### src/rtl/spi_frame_loader.sv
// Host-side SPI master: serialises cache write commands into 12-bit frames and runs the processor.
// Optional run watchdog enabled by defining RUN_TIMEOUT_EN (timeout counter, sticky timeout flag).
module spi_frame_loader #(
    parameter int GAP_CYCLES     = 2,
    parameter int TIMEOUT_CYCLES = 1023
) (
    input  logic       clk,
    input  logic       rst,
    input  logic       cmd_valid,
    output logic       cmd_ready,
    input  logic [1:0] cmd_type,
    input  logic [3:0] cmd_addr,
    input  logic [7:0] cmd_data,
    output logic       csi_n,
    output logic       csd_n,
    output logic       mosi,
    output logic       proc_en,
    input  logic       done_in,
    output logic       run_done,
    output logic       timeout
);
    localparam logic [2:0] IDLE      = 3'd0;
    localparam logic [2:0] SHIFT     = 3'd1;
    localparam logic [2:0] GAP       = 3'd2;
    localparam logic [2:0] RUN_START = 3'd3;
    localparam logic [2:0] RUN_WAIT  = 3'd4;

    // The IDLE cycle before the next accept also keeps both CS high, so GAP
    // itself lasts GAP_CYCLES-1 cycles and is skipped entirely when GAP_CYCLES=1.
    localparam int         GW       = $clog2(GAP_CYCLES + 1);
    localparam logic [GW-1:0] GAP_LAST = GW'(GAP_CYCLES > 1 ? GAP_CYCLES - 2 : 0);
    localparam logic [2:0] GAP_EXIT = (GAP_CYCLES > 1) ? GAP : IDLE;

    logic [2:0]    state;
    logic [3:0]    bit_cnt;
    logic [GW-1:0] gap_cnt;
    logic [10:0]   shift_q;
    logic          csi_q;
    logic          csd_q;
    logic          mosi_q;
    logic          run_q;
    logic          started_q;
    logic          run_done_q;
    logic          accept;
    logic          in_run;
    logic          run_abort;

    assign accept    = cmd_valid & cmd_ready;
    assign in_run    = (state == RUN_START) || (state == RUN_WAIT);
    assign cmd_ready = (state == IDLE);
    assign csi_n     = csi_q;
    assign csd_n     = csd_q;
    assign mosi      = mosi_q;
    assign run_done  = run_done_q;
    // Combinational from done_in so the processor never sees enable on the cycle done rises.
    assign proc_en   = run_q & ~(started_q & done_in);

`ifdef RUN_TIMEOUT_EN
    localparam int            TW      = $clog2(TIMEOUT_CYCLES + 1);
    localparam logic [TW-1:0] TO_LAST = TW'(TIMEOUT_CYCLES - 1);

    logic [TW-1:0] to_cnt;
    logic          timeout_q;

    // Normal completion wins if done arrives on the same cycle the limit is reached.
    assign run_abort = in_run && (to_cnt == TO_LAST) && !((state == RUN_WAIT) && done_in);
    assign timeout   = timeout_q;

    always_ff @(posedge clk) begin
        if (rst) begin
            to_cnt    <= '0;
            timeout_q <= 1'b0;
        end else begin
            if (accept && (cmd_type == 2'b10))
                to_cnt <= '0;
            else if (in_run)
                to_cnt <= to_cnt + 1'b1;
            if (run_abort)
                timeout_q <= 1'b1;
        end
    end
`else
    assign run_abort = 1'b0;
    assign timeout   = 1'b0;
`endif

    always_ff @(posedge clk) begin
        if (accept)
            shift_q <= {cmd_data, cmd_addr[3:1]};
        else if (state == SHIFT)
            shift_q <= shift_q >> 1;
    end

    always_ff @(posedge clk) begin
        if (rst) begin
            state      <= IDLE;
            bit_cnt    <= 4'd0;
            gap_cnt    <= '0;
            csi_q      <= 1'b1;
            csd_q      <= 1'b1;
            mosi_q     <= 1'b0;
            run_q      <= 1'b0;
            started_q  <= 1'b0;
            run_done_q <= 1'b0;
        end else begin
            run_done_q <= 1'b0;
            case (state)
                IDLE: begin
                    if (accept) begin
                        case (cmd_type)
                            2'b00, 2'b01: begin
                                state   <= SHIFT;
                                bit_cnt <= 4'd0;
                                csi_q   <= cmd_type[0];
                                csd_q   <= ~cmd_type[0];
                                mosi_q  <= cmd_addr[0];
                            end
                            2'b10: begin
                                state     <= RUN_START;
                                run_q     <= 1'b1;
                                started_q <= 1'b0;
                            end
                            default: ;
                        endcase
                    end
                end
                SHIFT: begin
                    if (bit_cnt == 4'd11) begin
                        state   <= GAP_EXIT;
                        gap_cnt <= '0;
                        csi_q   <= 1'b1;
                        csd_q   <= 1'b1;
                        mosi_q  <= 1'b0;
                    end else begin
                        bit_cnt <= bit_cnt + 4'd1;
                        mosi_q  <= shift_q[0];
                    end
                end
                GAP: begin
                    if (gap_cnt == GAP_LAST)
                        state <= IDLE;
                    else
                        gap_cnt <= gap_cnt + 1'b1;
                end
                RUN_START, RUN_WAIT: begin
                    if (run_abort || ((state == RUN_WAIT) && done_in)) begin
                        state      <= GAP_EXIT;
                        gap_cnt    <= '0;
                        run_q      <= 1'b0;
                        started_q  <= 1'b0;
                        run_done_q <= 1'b1;
                    end else if ((state == RUN_START) && !done_in) begin
                        started_q <= 1'b1;
                        state     <= RUN_WAIT;
                    end
                end
                default: state <= IDLE;
            endcase
        end
    end
endmodule

### config.mk
export PLATFORM = ihp-sg13g2
export DESIGN_NAME = spi_frame_loader
export DESIGN_NICKNAME = d
export VERILOG_FILES = /design/src/rtl/spi_frame_loader.sv
export SDC_FILE = /design/constraint.sdc
export NUM_CORES = 1
export LEC_CHECK = 0
export BUFFER_PORTS_ARGS = -buffer_cell sg13g2_buf_2
export CAP_MARGIN = 20
export CELL_PAD_IN_SITES_DETAIL_PLACEMENT = 0
export CELL_PAD_IN_SITES_GLOBAL_PLACEMENT = 1
export CORE_AREA = 35 35 136 139
export CTS_CLUSTER_SIZE = 8
export DETAILED_ROUTE_END_ITERATION = 8
export DIE_AREA = 0 0 171 174
export PLACE_DENSITY = 0.59
export SKIP_LAST_GASP = 1
export SLEW_MARGIN = 20
export SYNTH_ARGS = -nofsm -noshare
export SYNTH_HDL_FRONTEND = slang
export SYNTH_SLANG_ARGS = --single-unit
### constraint.sdc
create_clock -name clk -period 1.3 [get_ports clk]
set_input_delay 0.065 -clock clk [delete_from_list [all_inputs] [get_ports clk]]
set_output_delay 0.065 -clock clk [all_outputs]
set_load 0.01 [all_outputs]
==> summary.txt, run 1 <==
Floorplanning
  – Area of the core: slightly below 0.01 mm²
  – Rows: 26
  – Die height: about 170 µm
  – Initial Util: 25.1%
  – Io pins: 25
  – Taps Inserted: 0
  – DIE AREA: between 0.02 and 0.03 mm²
  – Chip width: between 150 and 200 µm

Cells and area
  – # diodes: 0
  – Fill cell count: 695
  – Fraction of layout cells with a size suffix above 1: between 15 and 20%
  – Nets@finish: approximately 220
  – Synth-to-Final Area Change: 20.2%
  – Core Util, Final: 30.1%

Critical path
  – CP delay by family, top: compound AO/OA/AOI/OAI gates
  – Setup crit end kind: flop
  – Reg2reg path depth: 6
  – CP startpoint kind: flop
  – Flop-to-flop setup slack: 150 ps
  – CP Max Fanout: 5
  – CP Cell Sequence: buf_1 -> inv_1 -> and3_1 -> a221oi_1 -> nand4_1 -> a21oi_1
  – CP bufs+invs: 2
  – Arr. time, crit path: approximately 1200 ps
  – Worst path required time: 1390 ps
  – CP max stage cell: dfrbpq_1
  – Crit path depth: 6
  – CP Class: flop to flop
  – CP peak stage delay: 240 ps

Synthesis
  – Ys Warns: 1
  – Syn Area/Cell: approximately 17 µm²
  – Yosys reg bits: 26
  – Post-synthesis cell type count: 26
  – Mapped Cells: about 150
  – Sequential element share of the synthesized area: about half
  – Mapped cell area: 0.00248 mm²

CTS
  – Cts bufs inserted: 5
  – Root Buffer: buf_4
  – CTS tree: done
  – # H-tree levels: 2
  – Post-CTS sizing: 0
  – Clock Tree Buf Depth: 2
  – CTS Sinks: 26
  – Clock transition at path regs: ~60 ps
  – Post-CTS Hold Buffers: 0
  – Setup repair bufs after CTS: 0
  – Worst-Skew Late Latency: about 200 ps

Place
  – DP HPWL: about 4000 µm
  – Place WS: between 150 and 200 ps
  – Routability cong.: around 0.48
  – IO Port Bufs: 23

Route
  – Post-DRT Antenna Nets: 0
  – Vias/cell: 5.31
  – Vias: about 1100
  – Metal4 wire length: 15 µm
  – Metal2 Wirelength: just under 3000 µm
  – WL/cell: roughly 24 µm
  – Initial DRC count: 23
  – DR WL Metal3: approximately 2000 µm
  – DRC: 0
  – WL final: 4950 µm
  – Pre-antenna DRT Iters: 4

STA
  – Final setup viols: 0
  – Slew Viols, Final: 0
  – Unrepaired setup endpoints after global routing: false
  – Min cycle time layout: between 1000 and 1500 ps
  – Max Clock Freq: slightly below 0.9 GHz
  – Final Hold Viols: 0
  – Fin Setup TNS: 0 ps
  – Setup Skew: roughly 12 ps
  – Period utilization: between 80 and 90%
  – Worst Tran Pin Value: approximately 370 ps
  – Worst slew margin: 85.2%
  – Worst hold slack: 22.0 ps
  – Post-route setup slack: roughly 150 ps
  – Max-fanout violation count: 0

Power and ir drop
  – Maximum VDD drop: between 0.006 and 0.007 V
  – LEAKAGE: 437 nW
  – Power Dens Cells: roughly 790 mW/mm²

Global route
  – Overflow after GRT: 0
  – GRT Total Usage: between 2 and 2.5%
  – First-pass GRT wire length: around 7500 µm
  – Initial antenna violation count: 0
  – Vias in the first global route: between 1000 and 1500
  – Largest net degree at the start of global routing: 9

Outcome
  – Status: complete, no violations

Run
  – Max Cap Viol: 0

Min path
  – Worst hold stages: 2
  – Worst Hold Class: input pin to flop
cell type report:
| cell class | count | area (µm²) | area share, % |
|---|---|---|---|
| multi-input combinational | 101 | 1080 | 36.1 |
| sequential | 26 | 1270 | 42.7 |
| timing repair buffer | 36 | 310 | 10.4 |
| clock inverter | 2 | 10.9 | 0.365 |
| inverter | 8 | 43.5 | 1.46 |
| tie | 27 | 196 | 6.57 |
| clock buffer | 5 | 72.6 | 2.43 |
power breakdown:
part | switching, mW | internal (mW)
Clock | 0.183 | 0.147
Sequential | 0.0747 | 1.36
Combinational | 0.277 | 0.317
flip-flops by register name (all words and copies together) (netlist names):
| name | count |
|---|---|
| shift_q | 11 |
| bit_cnt | 4 |
| state | 3 |
| gap_cnt | 2 |
| csd_n | 1 |
| csi_n | 1 |
| mosi | 1 |
| run_done | 1 |
| run_q | 1 |
| started_q | 1 |
cells in the mapped netlist, drive strengths merged:
cell type	n	area, µm²
a21oi	15	136
a221oi	2	29.0
a22oi	3	32.5
and2	4	38.1
and3	1	12.7
buf	9	74.4
dfrbpq	26	1270
inv	8	43.5
mux2	16	290
nand2	11	83.5
nand2b	2	18.1
nand3	11	99.8
nand3b	2	25.4
nand4	3	32.7
nor2	8	61.7
nor2b	2	18.1
nor3	7	63.5
o21ai	11	99.8
or2	1	9.07
or3	2	25.4
tiehi	1	7.26
tielo	1	7.26
routing by layer:
metal | global-route usage, % | vias to the layer above | part of all wire [%]
Metal1 | - | 621 | -
Metal2 | 6.02 | 462 | 59
Metal3 | 3.43 | 5 | 40
Metal4 | 0 | 0 | 0.30
Metal5 | 0 | - | 0
stage by stage:
step	std cells	power, mW	area (µm²)
6_report	205	2.36	2980
4_1_cts	205	2.39	2980
2_1_floorplan	171	1.89	2660
3_5_place_dp	198	2.05	2900
5_1_grt	205	2.50	2980
3_3_place_gp	198	2.05	2900
cell families after synthesis:
logic type / after synthesis / synth area share (%)
compound gates: 31 / 12.0
simple gates: 54 / 19.7
other cells: 2 / 0.585
buf+inv: 17 / 4.75
flops: 26 / 51.3
mux: 16 / 11.7
path summary, 6_finish.rpt:
path	startpoint	to
worst max-delay path	state[2]$_SDFFE_PP0P_	state[0]$_SDFFE_PP0P_
worst min-delay path	done_in	state[2]$_SDFFE_PP0P_
worst max register to register	state[2]$_SDFFE_PP0P_	state[0]$_SDFFE_PP0P_
worst min register to register	shift_q[9]$_DFFE_PP_	shift_q[9]$_DFFE_PP_
cell usage in the layout (no fill, tap or decap), types with 2 or more instances in the layout:
master,netlist,routed
a221oi_1,2,2
nand3b_1,2,2
nor2_1,7,7
nand2b_1,2,2
nor3_1,7,7
and2_1,3,3
nor2b_1,2,2
or3_1,2,2
mux2_1,16,16
inv_1,8,10
dfrbpq_1,26,26
tiehi,1,26
nand4_1,3,3
o21ai_1,11,11
a21oi_1,15,15
buf_1,4,12
buf_4,0,6
nand3_1,11,11
nand2_1,10,10
a22oi_1,3,3
buf_2,5,23
Power figures use the tool's default switching activity.
==> inputs of run 2 (changes only) <==
--- a/config.mk
+++ b/config.mk
@@ -5,15 +5,16 @@
 export SDC_FILE = /design/constraint.sdc
 export NUM_CORES = 1
 export LEC_CHECK = 0
+export ABC_AREA = 1
 export BUFFER_PORTS_ARGS = -buffer_cell sg13g2_buf_2
 export CAP_MARGIN = 20
 export CELL_PAD_IN_SITES_DETAIL_PLACEMENT = 0
 export CELL_PAD_IN_SITES_GLOBAL_PLACEMENT = 1
-export CORE_AREA = 35 35 136 139
+export CORE_AREA = 35 35 137 140
 export CTS_CLUSTER_SIZE = 8
 export DETAILED_ROUTE_END_ITERATION = 8
-export DIE_AREA = 0 0 171 174
-export PLACE_DENSITY = 0.59
+export DIE_AREA = 0 0 172 175
+export PLACE_DENSITY = 0.6
 export SKIP_LAST_GASP = 1
 export SLEW_MARGIN = 20
 export SYNTH_ARGS = -nofsm -noshare
==> summary.txt, run 2 <==
Outcome
  – Status: complete, no violations (unchanged)

Place
  – Routability cong.: 0.480 (about the same)
  – IO Port Bufs: 23 (unchanged)
  – DP HPWL: 4090 µm (was 3970 µm)
  – Placed Instances: 228 (was 198)

Floorplanning
  – Initial Util: 24.2% (was 25.1%)
  – Area of the core: 0.0104 mm² (was 0.00991 mm²)
  – DIE AREA: 0.0301 mm² (was 0.0298 mm²)
  – Io pins: 25 (unchanged)
  – Rows: 27 (was 26)
  – Die height: 175 µm (was 174 µm)
  – Taps Inserted: 0 (unchanged)
  – Chip width: 172 µm (was 171 µm)

CTS
  – Post-CTS sizing: 0 (unchanged)
  – Clock transition at path regs: 50 ps (was 60 ps)
  – Clock Tree Buf Depth: 2 (unchanged)
  – CTS Sinks: 26 (unchanged)
  – Cts bufs inserted: 5 (unchanged)
  – Root Buffer: buf_4 (unchanged)
  – CTS tree: done (unchanged)
  – Worst-Skew Late Latency: 200 ps (about the same)
  – Setup repair bufs after CTS: 0 (unchanged)
  – Post-CTS Hold Buffers: 0 (unchanged)
  – # H-tree levels: 2 (unchanged)

Critical path
  – Cell mode on critical path: nor2_2
  – CP peak stage delay: 230 ps (was 240 ps)
  – CP startpoint kind: flop (unchanged)
  – Worst path required time: 1370 ps (was 1390 ps)
  – CP Cell Sequence: nor2_1 -> nand2_1 -> nor2_2 -> nor2_2 -> nor2b_2 -> nand2b_2 -> nand2b_1 -> a21oi_1 (was buf_1 -> inv_1 -> and3_1 -> a221oi_1 -> nand4_1 -> a21oi_1)
  – FF-to-FF Start: state[2]$_SDFFE_PP0P_ (unchanged)
  – CP Max Fanout: 6 (was 5)
  – Flop-to-flop setup slack: 170 ps (was 150 ps)
  – CP max stage cell: dfrbpq_1 (unchanged)
  – Reg2reg path depth: 8 (was 6)
  – Arr. time, crit path: 1200 ps (was 1240 ps)
  – Setup crit end kind: flop (unchanged)
  – Reg2reg end: bit_cnt[2]$_SDFFE_PP0P_ (was state[0]$_SDFFE_PP0P_)
  – CP Class: flop to flop (unchanged)

Global route
  – GRT Total Usage: 2.35% (was 2.30%)
  – Overflow after GRT: 0 (unchanged)
  – Largest net degree at the start of global routing: 9 (unchanged)
  – Initial antenna violation count: 0 (unchanged)
  – Vias in the first global route: 1253 (was 1169)
  – First-pass GRT wire length: 7940 µm (was 7470 µm)

Synthesis
  – Yosys reg bits: 26 (unchanged)
  – Post-synthesis cell type count: 24 (was 26)
  – Count leader, synth: nand2_1 (was dfrbpq_1)
  – Post-synth top cells: nand2_1 (32), o21ai_1 (29), dfrbpq_1 (26) (was dfrbpq_1 (26), mux2_1 (16), a21oi_1 (15))
  – Syn Area/Cell: 14.2 µm² (was 17.0 µm²)
  – Mapped cell area: 0.00251 mm² (was 0.00248 mm²)
  – Synth top area cells: dfrbpq_1 (51%), o21ai_1 (10%), nand2_1 (9.3%) (was dfrbpq_1 (51%), mux2_1 (12%), a21oi_1 (5.5%))
  – Mapped Cells: 177 (was 146)
  – Yosys top cell area share: 50.8% (was 51.3%)
  – Top FF cell, synth: dfrbpq_1 (unchanged)
  – Post-synth top area cell: dfrbpq_1 (unchanged)
  – Ys Warns: 1 (unchanged)
  – Sequential element share of the synthesized area: 50.8% (was 51.3%)

Min path
  – Worst hold stages: 2 (unchanged)
  – Hold path endpoint: started_q$_SDFFE_PP0P_ (was state[2]$_SDFFE_PP0P_)
  – Hold Startpoint: rst (was done_in)
  – Worst Hold Class: input pin to flop (unchanged)

Cells and area
  – Synth-to-Final Area Change: 19.9% (was 20.2%)
  – Most common cell after layout, fill and taps aside: nand2_1
  – # diodes: 0 (unchanged)
  – Biggest register: shift_q (unchanged)
  – Largest register FFs: 11 (unchanged)
  – Fraction of layout cells with a size suffix above 1: 16.6% (was 15.6%)
  – Cell Count, Final, Fillers Out: 235 (was 205)
  – Most frequent cells in the layout: nand2_1 (32), o21ai_1 (29), inv_1 (26), dfrbpq_1 (26), tiehi (26) (was dfrbpq_1 (26), tiehi (26), buf_2 (23), mux2_1 (16), a21oi_1 (15))
  – Biggest regs: shift_q (11), bit_cnt (4), state (3) (unchanged)
  – Nets@finish: 253 (was 223)

STA
  – Setup Skew: 2.52 ps (was 11.7 ps)
  – Final setup viols: 0 (unchanged)
  – Worst slew margin: 92.1% (was 85.2%)
  – Period utilization: 86.7% (was 88.8%)
  – Fin Setup TNS: 0 ps (unchanged)
  – Max-fanout violation count: 0 (unchanged)
  – Min cycle time layout: 1130 ps (was 1150 ps)
  – Final Hold Viols: 0 (unchanged)
  – Max Clock Freq: 0.887 GHz (was 0.867 GHz)
  – Unrepaired setup endpoints after global routing: false (unchanged)
  – Slew Viols, Final: 0 (unchanged)
  – Worst hold slack: 21.5 ps (was 22.0 ps)
  – Worst Tran Pin Value: 197 ps (was 371 ps)

Route
  – WL/cell: 21.4 µm (was 24.1 µm)
  – Initial DRC count: 27 (was 23)
  – WL final: 5030 µm (was 4950 µm)
  – Vias: 1151 (was 1088)
  – Post-DRT Antenna Nets: 0 (unchanged)
  – Vias/cell: 4.90 (was 5.31)
  – Pre-antenna DRT Iters: 2 (was 4)
  – DRC: 0 (unchanged)

Run
  – Max Cap Viol: 0 (unchanged)

Power and ir drop
  – LEAKAGE: 465 nW (was 437 nW)
  – Power Dens Cells: 919 mW/mm² (was 791 mW/mm²)
  – Maximum VDD drop: 0.00678 V (was 0.00667 V)
  – Total Power: 2.77 mW (was 2.36 mW)
==> run 2: cell count changes after synthesis, moves of 3 or more <==
cell	previous run	this run
a21oi_1	15	10
a22oi_1	3	6
and2_1	3	0
buf_1	4	1
inv_1	8	24
mux2_1	16	0
nand2_1	10	32
nand4_1	3	0
nor2_1	7	16
nor3_1	7	1
o21ai_1	11	29
==> run 2: per-stage QoR <==
stage	cell area (µm²)	setup WS, ps	utilization (%)
finish	3010	172	29.0
global route	3010	32.7	29.0
CTS	3010	159	29.0
detailed placement	2920	181	28.2
global placement	2920	147	28.2
floorplan	2690	284	-
==> run 2: area by class of cell <==
cell class / instances / area [µm²]
Clock buffer: 5 / 72.6
Fill cell: 741 / 7380
Sequential cell: 26 / 1270
Clock inverter: 2 / 10.9
Multi-Input combinational cell: 118 / 1030
Tie cell: 27 / 196
Inverter: 27 / 156
Timing Repair Buffer: 30 / 269
==> run 2: critical path: cells and delay by family (launching register included) <==
| family | cells | cell delay, ps |
|---|---|---|
| AND/OR/NAND/NOR | 7 | 710 |
| AO/OA/AOI/OAI | 1 | 70 |
| flip-flops | 1 | 230 |
==> run 2: per-layer routing <==
metal	track usage [%]	vias up	part of all wire (%)	wire length (µm)
Metal3	3.88	4	43	2140
Metal1	-	680	-	-
Metal5	0	-	0	0
Metal2	5.68	467	57	2850
Metal4	0	0	0.70	35
==> run 2: kinds of logic after synthesis <==
| family | after synthesis | synth area share [%] |
|---|---|---|
| simple gates | 71 | 23.3 |
| compound gates | 46 | 17.2 |
| buf+inv | 31 | 7.59 |
| flops | 26 | 50.8 |
| other cells | 2 | 0.579 |
| xor+xnor | 1 | 0.579 |
==> run 2: power by group <==
part | switching (mW) | internal (mW)
registers | 0.0924 | 1.47
clock network | 0.180 | 0.147
logic | 0.534 | 0.337
total | 0.807 | 1.96
==> run 2: worst max-delay path by stage <==
stage | start | to | slack [ps] | cells past startpoint
3_5_place_dp | state[2]$_SDFFE_PP0P_ | bit_cnt[2]$_SDFFE_PP0P_ | 180 | 8
4_1_cts | state[2]$_SDFFE_PP0P_ | bit_cnt[1]$_SDFFE_PP0P_ | 160 | 9
6_report | state[2]$_SDFFE_PP0P_ | bit_cnt[2]$_SDFFE_PP0P_ | 170 | 8
2_1_floorplan | state[0]$_SDFFE_PP0P_ | gap_cnt[0]$_SDFFE_PP0P_ | 280 | 9
3_3_place_gp | state[2]$_SDFFE_PP0P_ | csd_n$_SDFFE_PP1P_ | 150 | 9
5_1_grt | state[2]$_SDFFE_PP0P_ | state[0]$_SDFFE_PP0P_ | 30 | 10
==> inputs of run 3 (changes only) <==
--- a/config.mk
+++ b/config.mk
@@ -8,13 +8,12 @@
 export ABC_AREA = 1
 export BUFFER_PORTS_ARGS = -buffer_cell sg13g2_buf_2
 export CAP_MARGIN = 20
-export CELL_PAD_IN_SITES_DETAIL_PLACEMENT = 0
-export CELL_PAD_IN_SITES_GLOBAL_PLACEMENT = 1
 export CORE_AREA = 35 35 137 140
 export CTS_CLUSTER_SIZE = 8
 export DETAILED_ROUTE_END_ITERATION = 8
 export DIE_AREA = 0 0 172 175
-export PLACE_DENSITY = 0.6
+export PLACE_DENSITY = 0.51
+export SKIP_CTS_REPAIR_TIMING = 1
 export SKIP_LAST_GASP = 1
 export SLEW_MARGIN = 20
 export SYNTH_ARGS = -nofsm -noshare
==> summary.txt, run 3 (synthesized netlist as in run 2, its figures left out) <==
Global route
  – First-pass GRT wire length: 7680 µm (was 7940 µm)
  – Vias in the first global route: 1243 (was 1253)
  – Overflow after GRT: 0 (unchanged)
  – Initial antenna violation count: 0 (unchanged)
  – GRT Total Usage: 2.29% (was 2.35%)
  – Largest net degree at the start of global routing: 9 (unchanged)

STA
  – Worst slew margin: 91.6% (was 92.1%)
  – Worst Tran Pin Value: 211 ps (was 197 ps)
  – Max Clock Freq: 0.887 GHz (about the same)
  – Final setup viols: 0 (unchanged)
  – Unrepaired setup endpoints after global routing: false (unchanged)
  – Min cycle time layout: 1130 ps (about the same)
  – Period utilization: 86.7% (about the same)
  – Max-fanout violation count: 0 (unchanged)
  – Setup Skew: 4.65 ps (was 2.52 ps)
  – Slew Viols, Final: 0 (unchanged)
  – Final Hold Viols: 0 (unchanged)
  – Fin Setup TNS: 0 ps (unchanged)

Floorplanning
  – Rows: 27 (unchanged)
  – Taps Inserted: 0 (unchanged)
  – Die height: 175 µm (unchanged)
  – Io pins: 25 (unchanged)
  – Initial Util: 24.2% (unchanged)
  – DIE AREA: 0.0301 mm² (unchanged)
  – Chip width: 172 µm (unchanged)
  – Area of the core: 0.0104 mm² (unchanged)

Min path
  – Worst Hold Class: input pin to flop (unchanged)

Critical path
  – Flop-to-flop setup slack: 170 ps (about the same)
  – CP Class: flop to flop (unchanged)
  – Worst path required time: 1370 ps (about the same)
  – CP startpoint kind: flop (unchanged)
  – Arr. time, crit path: 1200 ps (about the same)
  – CP Max Fanout: 6 (unchanged)
  – Setup crit end kind: flop (unchanged)

CTS
  – Cts bufs inserted: 5 (unchanged)
  – CTS Sinks: 26 (unchanged)
  – Clock Tree Buf Depth: 2 (unchanged)
  – Root Buffer: buf_4 (unchanged)
  – # H-tree levels: 2 (unchanged)
  – CTS tree: done (unchanged)
  – Worst-Skew Late Latency: 200 ps (about the same)
  – Clock transition at path regs: 50 ps (about the same)

Cells and area
  – Fill cell count: 742 (was 741)
  – Biggest regs: shift_q (11), bit_cnt (4), state (3) (unchanged)
  – Synth-to-Final Area Change: 20.2% (was 19.9%)
  – Largest register FFs: 11 (unchanged)
  – # diodes: 0 (unchanged)
  – Biggest register: shift_q (unchanged)
  – Multi-input logic area: 0.00103 mm² (unchanged)
  – Nets@finish: 255 (was 253)
  – Most common cell after layout, fill and taps aside: nand2_1 (unchanged)
  – Fraction of layout cells with a size suffix above 1: 16.0% (was 16.6%)
  – Reg area: 0.00127 mm² (unchanged)
  – Most frequent cells in the layout: nand2_1 (32), o21ai_1 (29), inv_1 (26), dfrbpq_1 (26), tiehi (26) (unchanged)

Route
  – Pre-antenna DRT Iters: 4 (was 2)
  – Metal2 Wirelength: 2720 µm (was 2850 µm)
  – Vias/cell: 5.09 (was 4.90)
  – WL/cell: 21.4 µm (about the same)
  – Metal4 wire length: 39 µm (was 35 µm)
  – Initial DRC count: 34 (was 27)
  – DRC: 0 (unchanged)
  – Vias: 1207 (was 1151)
  – DR WL Metal3: 2310 µm (was 2140 µm)
  – WL final: 5070 µm (was 5030 µm)
  – Post-DRT Antenna Nets: 0 (unchanged)

Power and ir drop
  – LEAKAGE: 464 nW (was 465 nW)
  – Power Dens Cells: 920 mW/mm² (was 919 mW/mm²)
  – Maximum VDD drop: 0.00477 V (was 0.00678 V)
  – Total Power: 2.78 mW (was 2.77 mW)

Run
  – Max Cap Viol: 0 (unchanged)

Place
  – IO Port Bufs: 23 (unchanged)
  – Routability cong.: 0.490 (was 0.480)
  – DP HPWL: 4140 µm (was 4090 µm)

Outcome
  – Status: complete, no violations (unchanged)
[run 3: changes by cell type in the layout (fill, tap and decap cells not counted), sizes merged]
cell	delta
buf	+2
[run 3: worst max-delay path: stages (launching register included)]
cell and delay [ps]:
dfrbpq_1 240, nor2_1 80, nand2_1 110, nor2_2 120, nor2_2 70, nor2b_2 100
nand2b_2 110, nor2b_2 70, nor2_1 40, nor2_1 60
[run 3: final timing paths]
| check | startpoint | depth (start not counted) | end |
|---|---|---|---|
| hold / removal | rst | 2 | bit_cnt[2]$_SDFFE_PP0P_ |
| setup / recovery | state[2]$_SDFFE_PP0P_ | 9 | bit_cnt[1]$_SDFFE_PP0P_ |
| setup reg to reg | state[2]$_SDFFE_PP0P_ | 9 | bit_cnt[1]$_SDFFE_PP0P_ |
| hold reg to reg | run_q$_SDFFE_PP0P_ | 2 | run_q$_SDFFE_PP0P_ |
[run 3: report_power, final]
group,internal (mW),switching [mW]
Combinational,0.336,0.546
Sequential,1.47,0.0915
Clock,0.147,0.180
Total,1.96,0.817
[run 3: metal layers]
metal / vias to the layer above / GRT usage, % / part of all wire [%]
Metal1: 684 / - / -
Metal5: - / 0 / 0
Metal4: 0 / 0 / 0.77
Metal2: 513 / 5.23 / 54
Metal3: 10 / 4.01 / 46
[run 3: area by class of cell]
class	instances	share of cell area, %
clock buffer	5	2.41
clock inverter	2	0.361
inverter	27	5.17
multi-input combinational	118	34.2
sequential	26	42.2
tie	27	6.50
timing repair buffer	32	9.15
[run 3: stage by stage]
stage	utilization, %	cell area, µm²	instances	setup slack (ps)	hold WS, ps
finish	29.0	3020	237	173	25.3
global route	29.0	3020	237	20.8	18.8
CTS	29.0	3020	237	166	18.9
detailed placement	28.2	2930	230	188	236
global placement	28.2	2930	230	202	240
floorplan	-	2690	202	284	118
